===== config.mk =====
export PLATFORM = ihp-sg13g2
export DESIGN_NAME = adder_share_arbiter
export DESIGN_NICKNAME = d
export VERILOG_FILES = /design/src/rtl/adder_share_pkg.sv /design/src/rtl/adder_share_arbiter_rr_arbiter.sv /design/src/rtl/adder_share_arbiter.sv
export SDC_FILE = /design/constraint.sdc
export NUM_CORES = 1
export LEC_CHECK = 0
export BUFFER_PORTS_ARGS = -buffer_cell sg13g2_buf_2
export CORE_UTILIZATION = 27
export CTS_CLUSTER_SIZE = 6
export DETAILED_ROUTE_END_ITERATION = 8
export HOLD_SLACK_MARGIN = 0.12
export SLEW_MARGIN = 20
export SYNTH_ARGS = -nofsm -noshare
export SYNTH_HDL_FRONTEND = slang
export SYNTH_HIERARCHICAL = 1
export SYNTH_SLANG_ARGS = --single-unit

===== constraint.sdc =====
create_clock -name wb_clk_i -period 2.1 [get_ports wb_clk_i]
set_input_delay 0.105 -clock wb_clk_i [delete_from_list [all_inputs] [get_ports wb_clk_i]]
set_output_delay 0.105 -clock wb_clk_i [all_outputs]
set_load 0.05 [all_outputs]

===== src/rtl/adder_share_pkg.sv =====
// rtl/adder_share_pkg.sv - shared constants and FSM state encoding for the shared adder
package adder_share_pkg;

    localparam int DEFAULT_N_REQ = 4;
    localparam int DEFAULT_WIDTH = 4;

    typedef enum logic [1:0] {
        S_IDLE = 2'd0,
        S_EXEC = 2'd1,
        S_DONE = 2'd2
    } state_e;

endpackage


===== src/rtl/adder_share_arbiter_rr_arbiter.sv =====
// rtl/adder_share_arbiter_rr_arbiter.sv - combinational round-robin arbiter
// Picks the first set request at or above ptr, wrapping from N_REQ-1 back to 0.
module rr_arbiter #(
    parameter int N_REQ = 4,
    parameter int IDW   = $clog2(N_REQ)
) (
    input  logic [N_REQ-1:0] req,
    input  logic [IDW-1:0]   ptr,
    output logic [N_REQ-1:0] gnt,
    output logic [IDW-1:0]   gnt_idx
);

    always_comb begin
        int   j;
        logic found;
        gnt     = '0;
        gnt_idx = '0;
        found   = 1'b0;
        j       = 0;
        for (int i = 0; i < N_REQ; i++) begin
            j = int'(ptr) + i;
            if (j >= N_REQ) j = j - N_REQ;
            if (!found && req[j]) begin
                found   = 1'b1;
                gnt[j]  = 1'b1;
                gnt_idx = IDW'(j);
            end
        end
    end

endmodule


===== src/rtl/adder_share_arbiter.sv =====
// rtl/adder_share_arbiter.sv - one WIDTH-bit adder shared by N_REQ requesters, round-robin
// Defining ADDER_SHARE_STATS_EN adds the op_count / ovf_count handshake statistics ports.
module adder_share_arbiter
    import adder_share_pkg::*;
#(
    parameter int N_REQ = DEFAULT_N_REQ,
    parameter int WIDTH = DEFAULT_WIDTH,
    parameter int IDW   = $clog2(N_REQ)
) (
    input  logic                   wb_clk_i,
    input  logic                   wb_rst_ni,
    input  logic [N_REQ-1:0]       req_valid,
    output logic [N_REQ-1:0]       req_ready,
    input  logic [N_REQ*WIDTH-1:0] req_a,
    input  logic [N_REQ*WIDTH-1:0] req_b,
    output logic                   rsp_valid,
    input  logic                   rsp_ready,
    output logic [IDW-1:0]         rsp_id,
    output logic [WIDTH-1:0]       rsp_sum,
    output logic                   rsp_carry,
`ifdef ADDER_SHARE_STATS_EN
    output logic                   busy,
    output logic [15:0]            op_count,
    output logic [7:0]             ovf_count
`else
    output logic                   busy
`endif
);

    state_e             state_q, state_d;
    logic [IDW-1:0]     rr_ptr_q, rr_ptr_d;
    logic [IDW-1:0]     id_q, id_d;
    logic [WIDTH-1:0]   a_q, a_d, b_q, b_d;
    logic               rsp_valid_q, rsp_valid_d;
    logic [IDW-1:0]     rsp_id_q, rsp_id_d;
    logic [WIDTH-1:0]   rsp_sum_q, rsp_sum_d;
    logic               rsp_carry_q, rsp_carry_d;

    logic [N_REQ-1:0]   gnt;
    logic [IDW-1:0]     gnt_idx;
    logic [WIDTH:0]     sum_full;

    rr_arbiter #(
        .N_REQ (N_REQ),
        .IDW   (IDW)
    ) u_rr_arbiter (
        .req     (req_valid),
        .ptr     (rr_ptr_q),
        .gnt     (gnt),
        .gnt_idx (gnt_idx)
    );

    assign sum_full = {1'b0, a_q} + {1'b0, b_q};

    always_comb begin
        state_d     = state_q;
        rr_ptr_d    = rr_ptr_q;
        id_d        = id_q;
        a_d         = a_q;
        b_d         = b_q;
        rsp_valid_d = rsp_valid_q;
        rsp_id_d    = rsp_id_q;
        rsp_sum_d   = rsp_sum_q;
        rsp_carry_d = rsp_carry_q;
        req_ready   = '0;
        case (state_q)
            S_IDLE: begin
                if (|req_valid) begin
                    // Grant is withheld while reset is low so every output sits at its reset value.
                    req_ready = gnt & {N_REQ{wb_rst_ni}};
                    id_d      = gnt_idx;
                    a_d       = req_a[int'(gnt_idx)*WIDTH +: WIDTH];
                    b_d       = req_b[int'(gnt_idx)*WIDTH +: WIDTH];
                    rr_ptr_d  = (gnt_idx == IDW'(N_REQ-1)) ? '0 : gnt_idx + IDW'(1);
                    state_d   = S_EXEC;
                end
            end
            S_EXEC: begin
                rsp_sum_d   = sum_full[WIDTH-1:0];
                rsp_carry_d = sum_full[WIDTH];
                rsp_id_d    = id_q;
                rsp_valid_d = 1'b1;
                state_d     = S_DONE;
            end
            S_DONE: begin
                if (rsp_ready) begin
                    rsp_valid_d = 1'b0;
                    state_d     = S_IDLE;
                end
            end
            default: state_d = S_IDLE;
        endcase
    end

    always_ff @(posedge wb_clk_i or negedge wb_rst_ni) begin
        if (!wb_rst_ni) begin
            state_q     <= S_IDLE;
            rr_ptr_q    <= '0;
            id_q        <= '0;
            a_q         <= '0;
            b_q         <= '0;
            rsp_valid_q <= 1'b0;
            rsp_id_q    <= '0;
            rsp_sum_q   <= '0;
            rsp_carry_q <= 1'b0;
        end else begin
            state_q     <= state_d;
            rr_ptr_q    <= rr_ptr_d;
            id_q        <= id_d;
            a_q         <= a_d;
            b_q         <= b_d;
            rsp_valid_q <= rsp_valid_d;
            rsp_id_q    <= rsp_id_d;
            rsp_sum_q   <= rsp_sum_d;
            rsp_carry_q <= rsp_carry_d;
        end
    end

    assign rsp_valid = rsp_valid_q;
    assign rsp_id    = rsp_id_q;
    assign rsp_sum   = rsp_sum_q;
    assign rsp_carry = rsp_carry_q;
    assign busy      = (state_q != S_IDLE);

`ifdef ADDER_SHARE_STATS_EN
    logic [15:0] op_count_q, op_count_d;
    logic [7:0]  ovf_count_q, ovf_count_d;

    always_comb begin
        op_count_d  = op_count_q;
        ovf_count_d = ovf_count_q;
        if (rsp_valid_q && rsp_ready) begin
            op_count_d = op_count_q + 16'd1;
            if (rsp_carry_q && (ovf_count_q != 8'hFF)) ovf_count_d = ovf_count_q + 8'd1;
        end
    end

    always_ff @(posedge wb_clk_i or negedge wb_rst_ni) begin
        if (!wb_rst_ni) begin
            op_count_q  <= '0;
            ovf_count_q <= '0;
        end else begin
            op_count_q  <= op_count_d;
            ovf_count_q <= ovf_count_d;
        end
    end

    assign op_count  = op_count_q;
    assign ovf_count = ovf_count_q;
`endif

endmodule

==> results of run 1 <==
power groups by stage:
| stage | combinational, W | clock (W) | sequential [W] |
|---|---|---|---|
| 4_1_cts | 0.000976 | 0.000185 | 0.000994 |
| 3_5_place_dp | 0.000971 | 0 | 0.00100 |
| 3_3_place_gp | 0.000958 | 0 | 0.000996 |
| 6_report | 0.000966 | 0.000178 | 0.000989 |
| 5_1_grt | 0.00106 | 0.000210 | 0.00102 |
| 2_1_floorplan | 0.000686 | 0 | 0.00109 |
logic make-up (layout without fill, tap and decap cells):
kind of cell	Yosys count	after routing	synth area share
buf+inv	14	78	0.04807
simple gates	46	46	0.1646
compound gates	26	26	0.1041
flops	22	22	0.4326
xor+xnor	7	7	0.04079
mux	20	20	0.2098
per-stage QoR:
step,util,hold WS [ns],power [W],instances
6_report,0.3385,0.2581,0.002133,199
5_1_grt,0.3385,0.2358,0.002283,199
4_1_cts,0.3385,0.2485,0.002155,199
3_5_place_dp,0.3274,0.2639,0.001972,191
3_3_place_gp,0.3274,0.2606,0.001954,191
2_1_floorplan,-,0.1860,0.001773,135
what timing repair did:
action                                 CTS  global route
setup buffers                            0             0
hold buffers                             1             0
endpoints found under the hold margin    1             0
worst max-delay path by stage:
stage	to	slack, ns	cells after the start
finish	b_q[2]	0.54	7
global route	b_q[2]	0.44	7
CTS	a_q[0]	0.54	7
detailed placement	a_q[0]	0.55	7
global placement	a_q[0]	0.60	7
floorplan	a_q[0]	0.77	7
flip-flops by register name, indices dropped and copies added, names as in the netlist:
name / flops
a_q: 4
b_q: 4
rsp_sum: 4
id_q: 2
rr_ptr_q: 2
rsp_id: 2
state_q: 2
rsp_carry: 1
rsp_valid: 1
area by class of cell:
cell class | instances | area [um2] | share of cell area
multi-input cells | 99 | 1294 | 0.4234
flip-flops and latches | 22 | 1078 | 0.3527
repair buffers | 62 | 551.6 | 0.1805
clock buffers | 5 | 72.58 | 0.02375
inverters | 9 | 48.99 | 0.01603
clock inverters | 2 | 10.89 | 0.003563
cells in the mapped netlist (3+ instances only):
| cell type | number |
|---|---|
| dfrbpq_1 | 22 |
| nand2_1 | 14 |
| mux2_1 | 12 |
| a21oi_1 | 10 |
| inv_1 | 9 |
| o21ai_1 | 9 |
| mux4_1 | 8 |
| and2_1 | 6 |
| nand3_1 | 5 |
| or2_1 | 5 |
| xnor2_1 | 5 |
| nand2b_1 | 4 |
| a22oi_1 | 3 |
| nand4_1 | 3 |
| nor2_1 | 3 |
tightest hold or removal path: cells and delay by family:
family                 cells  cell delay [ns]
muxes                      2             0.23
buffers and inverters      1             0.05
metal layers:
layer,global-route usage,wire length [um]
Metal5,0,0
Metal4,0,53
Metal3,0.07444,2448
Metal2,0.09782,2529
==> results by group, run 1 <==
Clock tree
  – Clk pin slew, worst setup/hold paths: 0.04 ns
  – Clk sink count: 22
  – Clock buffer depth: 2
  – Htree depth: 2
  – CTS tree: done
  – Worst-skew pair later-pin latency: 0.19 ns
  – # resized after CTS: 0
  – Clock tree root driver cell: buf_4
  – CTS Buf Count: 5

Timing
  – Setup Viol. Count Final: 0
  – Final Max Tran Viols: 0
  – Fin. Hold Viols: 0
  – Worst Tran Pin Value: roughly 0.31 ns
  – Worst slew margin: 0.8746
  – Pins over their fanout limit: 0
  – TNS Setup: 0 ns
  – Max Fclk: approximately 640 MHz
  – Period Utilization, post-route: 0.7412
  – Setup WS post-layout: approximately 0.54 ns
  – RSZ-0062 raised after global routing: false
  – Fin crit period: 1.557 ns
  – Clk_skew: roughly 0.0027 ns

Worst setup path
  – CP bufs+invs: 2
  – CP required: 2.17 ns
  – Reg2reg start: rr_ptr_q[1]
  – Reg2Reg Depth: 7
  – Max stage delay on crit path: about 0.31 ns
  – Worst setup SP type: flop
  – Setup CP Type: reg2reg
  – CP max stage cell: buf_1
  – CP Cell Sequence: buf_1 -> nand2b_1 -> a21oi_1 -> nor3_1 -> buf_1 -> mux4_1 -> mux2_1
  – Crit path max-delay family: buffers and inverters
  – Critical Path Fanout Max: 7
  – Arrival @ worst endpoint: between 1.5 and 2 ns
  – R2R Setup Slk: 0.54 ns
  – Reg2Reg Capture Point: b_q[2]
  – Crit. End Element: flop
  – Most used cell, CP: buf_1
  – Critical Path Start: rr_ptr_q[1]

Floorplan
  – Well Taps: 0
  – Die width: around 130 um
  – Initial Utilization: 0.2760
  – Core area: between 9000 and 10000 um2
  – Cell Rows: 25
  – Full die area: between 15000 and 20000 um2
  – Die height: roughly 130 um
  – IO Count: 52

Detailed routing
  – DRT Pass-1 Iters: 4
  – Drt total wl: just over 5000 um
  – Initial DRC Count: 60
  – ANT nets after route: 0
  – Post-route DRC: 0
  – Vias per cell: ~6
  – DR WL/cell: 25.29 um
  – Via Count: 1168

Placed design
  – Routability cong.: between 0.5 and 0.6
  – HPWL after DPL: between 4000 and 5000 um
  – IO buf count: slightly above 50
  – Worst slack, placed: between 0.5 and 0.6 ns
  – Area post-placement: about 3000 um2

Final layout
  – # fillers: roughly 600
  – Non-Filler Cell Area, Final: about 3100 um2
  – Final net count: between 200 and 250
  – Most frequent cells in the layout: 51 x buf_2, 22 x dfrbpq_1, 14 x nand2_1
  – Share of cells above drive strength 1: 0.2915
  – Ant. Diodes: 0
  – Area grow syn2layout: 22.65%
  – Commonest non-fill, non-tap cell in the layout: buf_2

Power
  – Sequential power share: 0.464
  – Part of the power in the clock network: 0.083
  – Lkg Pwr: 386.5 nW
  – Power Internal: approximately 0.0014 W
  – Combinational fraction of design power: 0.453
  – Sw Ratio: 0.3256
  – Peak VDD IR: between 0.004 and 0.005 V
  – Switching power: approximately 0.00069 W
  – Power Dens Cells: 698.1 nW/um2

Global route
  – Total GRT Usage: 0.04240
  – Initial antenna violation count: 0
  – Largest net degree at the start of global routing: 9
  – First-pass GRT wire length: around 8000 um
  – Vias in the first global route: 1294
  – Grt total ovfl: 0

Synth
  – Area leader, netlist: dfrbpq_1
  – Dominant cells by area after synthesis: dfrbpq_1 43%, mux4_1 12%, mux2_1 8.7%
  – Cell area after synthesis: approximately 2500 um2
  – #FFs+latches synth: 22
  – Syn avg cell area: 18.45 um2
  – Synth Net Count: between 150 and 200
  – Synth Flop Type: dfrbpq_1
  – Share of the synthesized area in the top cell type: 0.4326
  – Seq/Total Area, Yosys: 0.4326
  – Synthesized instance count: 135
  – Number of synthesis warnings: 4
  – Synth unique cells: 26

Min path
  – Worst min-delay path startpoint: req_a[6]
  – Hold EP: a_q[2]
  – Hold Crit Class: in2reg
  – Hold path depth: 3

Outcome
  – Outcome: finished clean

Job
  – # Max-Cap Violations: 0
Note: power is estimated with default switching activity, not from simulation.
==> inputs of run 2 (changes only) <==
- ABC_AREA: not set -> 1
- clock period: 2.1 -> 1.5 ns (I/O delays scaled with it)
==> results by group, run 2 <==
Outcome
  – Outcome: finished clean

Placed design
  – Routability cong.: 0.5306 (-3.3%)
  – HPWL after DPL: 5587 um (+33%)
  – IO buf count: 51 (unchanged)
  – Worst slack, placed: -0.07238 ns (-0.6225 ns)

Floorplan
  – Full die area: 19910 um2 (+16%)
  – Initial Utilization: 0.2820 (+0.006007)
  – IO Count: 52 (unchanged)
  – Core area: 10780 um2 (+19%)
  – Die height: 141.1 um (+7.7%)
  – Die width: 141.1 um (+7.7%)
  – Cell Rows: 27 (+8.0%)
  – Well Taps: 0 (unchanged)

Clock tree
  – CTS tree: done
  – Htree depth: 2 (unchanged)
  – Clock tree root driver cell: buf_4
  – Clock buffer depth: 2 (unchanged)
  – Clk sink count: 22 (unchanged)
  – Clk pin slew, worst setup/hold paths: 0.04 ns (about the same)
  – CTS Buf Count: 5 (unchanged)
  – Worst-skew pair later-pin latency: 0.19 ns (about the same)

Final layout
  – Final net count: 373 (+57%)
  – Share of cells above drive strength 1: 0.3503 (+0.05884)
  – Area grow syn2layout: 36.36%
  – Ant. Diodes: 0 (unchanged)
  – Final cell utilization of the core: 0.3845 (+0.04602)
  – Most frequent cells in the layout: 52 x buf_2, 49 x nand2_1, 24 x inv_1, 24 x buf_1
  – Commonest non-fill, non-tap cell in the layout: buf_2

Global route
  – Initial antenna violation count: 0 (unchanged)
  – First-pass GRT wire length: 11040 um (+37%)
  – Total GRT Usage: 0.04861 (+0.006211)
  – Largest net degree at the start of global routing: 9 (unchanged)
  – Vias in the first global route: 1864 (+44%)
  – Grt total ovfl: 0 (unchanged)

Timing
  – Final Max Tran Viols: 0 (unchanged)
  – Setup Viol. Count Final: 0 (unchanged)
  – Clk_skew: 0.002516 ns (-0.0002100 ns)
  – Fin. Hold Viols: 0 (unchanged)
  – Worst Tran Pin Value: 0.2225 ns (-0.09203 ns)
  – TNS Setup: 0 ns (unchanged)
  – Setup WS post-layout: 0.04139 ns (-0.5020 ns)
  – Period Utilization, post-route: 0.9724 (+0.2312)
  – Pins over their fanout limit: 0 (unchanged)
  – Hold slack: 0.1450 ns (-0.1131 ns)
  – RSZ-0062 raised after global routing: true
  – Worst slew margin: 0.9113 (+0.03670)
  – Max Fclk: 685.6 MHz (+6.7%)
  – Fin crit period: 1.459 ns (-0.09799 ns)

Synth
  – Synth unique cells: 25 (-3.8%)
  – Area leader, netlist: dfrbpq_1
  – Cell area after synthesis: 3039 um2 (+22%)
  – Synth Net Count: 274 (+57%)
  – Most common cell in the netlist: nand2_1
  – Leading cell types by count after synthesis: 51 x nand2_1, 25 x a21oi_1, 23 x inv_1
  – Seq/Total Area, Yosys: 0.3546 (-0.07801)
  – Syn avg cell area: 12.93 um2 (-30%)
  – Share of the synthesized area in the top cell type: 0.3546 (-0.07801)
  – Synth Flop Type: dfrbpq_1
  – Synthesized instance count: 235 (+74%)
  – Dominant cells by area after synthesis: dfrbpq_1 35%, nand2_1 12%, a21oi_1 7.5%
  – #FFs+latches synth: 22 (unchanged)
  – Number of synthesis warnings: 4 (unchanged)

Worst setup path
  – R2R Setup Slk: 0.04 ns (-0.50 ns)
  – Reg2Reg Depth: 13 (+6)
  – Max stage delay on crit path: 0.24 ns (-0.07 ns)
  – CP Depth: 13 (+6)
  – Arrival @ worst endpoint: 1.52 ns (-0.11 ns)
  – Crit path max-delay family: buffers and inverters
  – Crit. End Element: flop
  – Reg2Reg Capture Point: a_q[3]
  – Most used cell, CP: buf_1
  – CP bufs+invs: 5 (+3)
  – Reg2reg start: rr_ptr_q[0]
  – Worst setup SP type: flop
  – Setup CP Type: reg2reg
  – CP max stage cell: dfrbpq_2
  – CP required: 1.56 ns (-0.61 ns)
  – CP Cell Sequence: buf_1 -> xor2_1 -> buf_1 -> nor2_2 -> nor2_2 -> a21oi_2 -> nor2_2 -> buf_8 -> buf_1 -> buf_1 -> a21o_1 -> a21oi_1 -> o21ai_1
  – Critical Path Fanout Max: 6 (-1)

Detailed routing
  – Vias per cell: 5.398 (-8.0%)
  – DRT Pass-1 Iters: 4 (unchanged)
  – Via Count: 1803 (+54%)
  – Post-route DRC: 0 (unchanged)
  – Drt total wl: 7107 um (+41%)
  – Initial DRC Count: 82 (+37%)
  – DR WL/cell: 21.28 um (-16%)
  – ANT nets after route: 0 (unchanged)

Min path
  – Hold Crit Class: in2reg
  – Worst min-delay path startpoint: req_a[10]
  – Hold EP: a_q[2]
  – Hold path depth: 5 (+2)

Job
  – # Max-Cap Violations: 0 (unchanged)
-- run 2: per-layer routing --
layer / global-route usage / share of wire / wire, um
Metal3: 0.08414 / 0.46 / 3278
Metal5: 0 / 0 / 0
Metal4: 0 / 0.020 / 145
Metal2: 0.1133 / 0.52 / 3683
-- run 2: worst max-delay path by stage --
stage                start           end  slack (ns)
2_1_floorplan  rr_ptr_q[0]        a_q[0]        0.15
3_3_place_gp   rr_ptr_q[0]        b_q[0]        0.01
3_5_place_dp   rr_ptr_q[0]        b_q[3]       -0.07
4_1_cts        rr_ptr_q[0]  req_ready[2]        0.01
5_1_grt        rr_ptr_q[0]  req_ready[1]       -0.06
6_report       rr_ptr_q[0]        a_q[3]        0.04
-- run 2: area by class of cell --
cell class	instances	area [um2]
clock buffers	5	72.58
clock inverters	2	10.89
fillers	731	6633
inverters	29	177.8
multi-input cells	176	1698
flip-flops and latches	22	1081
repair buffers	100	1103
-- run 2: through the flow --
| stage | instance area, um2 | cells |
|---|---|---|
| after detailed placement | 3591 | 308 |
| after CTS | 3854 | 324 |
| final | 4144 | 334 |
| after floorplan | 3039 | 235 |
| after global routing | 4144 | 334 |
| after global placement | 3591 | 308 |
-- run 2: timing repair --
item | 4_1_cts | 5_1_grt
pin swaps | 0 | 9
gates cloned | 0 | 0
hold buffers | 9 | 1
endpoints found under the setup margin | 15 | 15
hold endpoints to repair | 12 | 1
gates resized for setup | 7 | 33
setup buffers | 0 | 9
-- run 2: kinds of logic (layout without fill, tap and decap cells) --
group | after synthesis | after routing | share of synthesized area
buffers and inverters | 37 | 136 | 0.1122
AOI/OAI and AO/OA | 57 | 57 | 0.1844
DFF | 22 | 22 | 0.3546
xor gates and xnor gates | 6 | 6 | 0.02866
muxes | 2 | 2 | 0.01194
and+or+nand+nor | 111 | 111 | 0.3081
-- run 2: worst register-to-register path, stage by stage (launching register included) --
cell      delay, ns
dfrbpq_2       0.24
buf_1          0.10
xor2_1         0.12
buf_1          0.10
nor2_2         0.04
nor2_2         0.08
a21oi_2        0.08
nor2_2         0.07
buf_8          0.09
buf_1          0.07
buf_1          0.09
a21o_1         0.11
a21oi_1        0.03
o21ai_1        0.10
Power of run 2 is not shown: default switching activity piles up to over one toggle a cycle in this logic, so the estimate is an artifact.
==> inputs of run 3 (changes only) <==
- CORE_ASPECT_RATIO: not set -> 1.25
==> results by group, run 3 (synthesis results as in run 2) <==
Outcome
  – Outcome: complete, but fails checks
  – Violated checks: setup timing

Placed design
  – HPWL after DPL: 5596 um (+0.16%)
  – IO buf count: 51 (unchanged)
  – Worst slack, placed: -0.1113 ns (-0.03889 ns)
  – Routability cong.: 0.4964 (-6.4%)

Detailed routing
  – ANT nets after route: 0 (unchanged)
  – DR WL/cell: 21.42 um (+0.67%)
  – Post-route DRC: 0 (unchanged)
  – Initial DRC Count: 117 (+43%)
  – DRT Pass-1 Iters: 6 (+2)
  – Vias per cell: 5.472 (+1.4%)
  – Drt total wl: 6983 um (-1.7%)
  – Via Count: 1784 (-1.1%)

Global route
  – Vias in the first global route: 1700 (-8.8%)
  – Initial antenna violation count: 0 (unchanged)
  – Total GRT Usage: 0.04579 (-0.002819)
  – Largest net degree at the start of global routing: 9 (unchanged)
  – First-pass GRT wire length: 10310 um (-6.6%)
  – Grt total ovfl: 0 (unchanged)

Final layout
  – Final net count: 365 (-2.1%)
  – Final cell utilization of the core: 0.3674 (-0.01706)
  – Commonest non-fill, non-tap cell in the layout: buf_2
  – Area grow syn2layout: 33.97%
  – Most frequent cells in the layout: 53 x buf_2, 48 x nand2_1, 25 x inv_1
  – Share of cells above drive strength 1: 0.3589 (+0.008596)
  – Ant. Diodes: 0 (unchanged)

Clock tree
  – CTS tree: done
  – Worst-skew pair later-pin latency: 0.19 ns (about the same)
  – Clock tree root driver cell: buf_4
  – CTS Buf Count: 5 (unchanged)
  – Htree depth: 2 (unchanged)
  – Clk sink count: 22 (unchanged)
  – Clock buffer depth: 2 (unchanged)
  – Clk pin slew, worst setup/hold paths: 0.04 ns (about the same)

Job
  – # Max-Cap Violations: 0 (unchanged)

Floorplan
  – Well Taps: 0 (unchanged)
  – IO Count: 52 (unchanged)
  – Full die area: 19950 um2 (+0.23%)
  – Die width: 129.9 um (-7.9%)
  – Initial Utilization: 0.2743 (-0.007711)
  – Cell Rows: 31 (+15%)
  – Core area: 11080 um2 (+2.8%)
  – Die height: 153.6 um (+8.9%)

Worst setup path
  – Setup CP Type: reg2reg
  – Reg2Reg Capture Point: a_q[0]
  – Critical Path Start: rr_ptr_q[0]
  – Reg2Reg Depth: 12 (-1)
  – CP Cell Sequence: buf_1 -> xor2_1 -> nand2_1 -> nand2_2 -> nor2_2 -> nor3_1 -> nor2_2 -> buf_8 -> buf_1 -> o21ai_1 -> nand2_1 -> o21ai_1
  – R2R Setup Slk: -0.001 ns (-0.04 ns)
  – Critical Path Fanout Max: 6 (unchanged)
  – Arrival @ worst endpoint: 1.57 ns (+0.05 ns)
  – CP required: 1.56 ns (about the same)
  – CP max stage cell: dfrbpq_2
  – Crit. End Element: flop
  – Reg2reg start: rr_ptr_q[0]
  – Worst setup SP type: flop
  – CP Capture Point: a_q[0]
  – Max stage delay on crit path: 0.24 ns (about the same)

Timing
  – TNS Setup: -0.001151 ns (-0.001151 ns)
  – Max Fclk: 666.2 MHz (-2.8%)
  – Fin crit period: 1.501 ns (+0.04255 ns)
  – RSZ-0062 raised after global routing: true
  – Worst slew margin: 0.9207 (+0.009462)
  – Setup Viol. Count Final: 1 (+1)
  – Period Utilization, post-route: 1.001 (+0.02836)
  – Fin. Hold Viols: 0 (unchanged)
  – Clk_skew: 0.002557 ns (+0.00004063 ns)
  – Worst Tran Pin Value: 0.1988 ns (-0.02373 ns)
  – Final Max Tran Viols: 0 (unchanged)
  – Pins over their fanout limit: 0 (unchanged)
  – Setup WS post-layout: -0.001151 ns (-0.04255 ns)

Min path
  – Hold Crit Class: in2reg
[run 3: worst max-delay path: cells and delay by family, from the launching register on]
family,cells,cell delay [ns]
buffers and inverters,3,0.28
XOR/XNOR,1,0.15
flip-flops,1,0.24
AO/OA/AOI/OAI,2,0.20
AND/OR/NAND/NOR,6,0.52
[run 3: metrics by stage]
stage	instance area, um2	instances	hold WS [ns]
6_report	4072	326	0.1472
5_1_grt	4072	326	0.1411
4_1_cts	3796	319	0.1211
3_5_place_dp	3563	304	0.2816
3_3_place_gp	3563	304	0.2759
2_1_floorplan	3039	235	0.1720
[run 3: final cells by class]
type	count	area [um2]
Inverter	29	179.6
Timing Repair Buffer	92	1009
Sequential cell	22	1081
Fill cell	750	7009
Clock inverter	2	10.89
Clock buffer	5	72.58
Multi-Input combinational cell	176	1718
[run 3: timing repair]
| action | 4_1_cts | 5_1_grt |
|---|---|---|
| resized for setup | 7 | 38 |
| setup buffers | 0 | 5 |
| hold buffers | 8 | 2 |
| hold endpoints to repair | 13 | 2 |
| setup endpoints to repair | 15 | 15 |
| pin swaps | 0 | 11 |
[run 3: how the worst min path moves through the flow]
| stage | end | depth (start not counted) | start | slack, ns |
|---|---|---|---|---|
| after floorplan | a_q[0] | 0 | wb_rst_ni | 0.17 |
| after global placement | state_q[1] | 4 | rsp_ready | 0.28 |
| after detailed placement | state_q[1] | 4 | rsp_ready | 0.28 |
| after CTS | b_q[0] | 3 | req_b[0] | 0.12 |
| after global routing | a_q[2] | 5 | req_a[10] | 0.14 |
| final | a_q[2] | 5 | req_a[10] | 0.15 |
[run 3: metal layers]
metal   vias up  part of all wire  track usage  wire length (um)
Metal1      960                 -            -                 -
Metal2      772              0.57       0.1248              3997
Metal3       52              0.39      0.06591              2698
Metal4        0             0.041    0.0007129               288
Metal5        -                 0            0                 0
Power of run 3 is left out for the same reason.
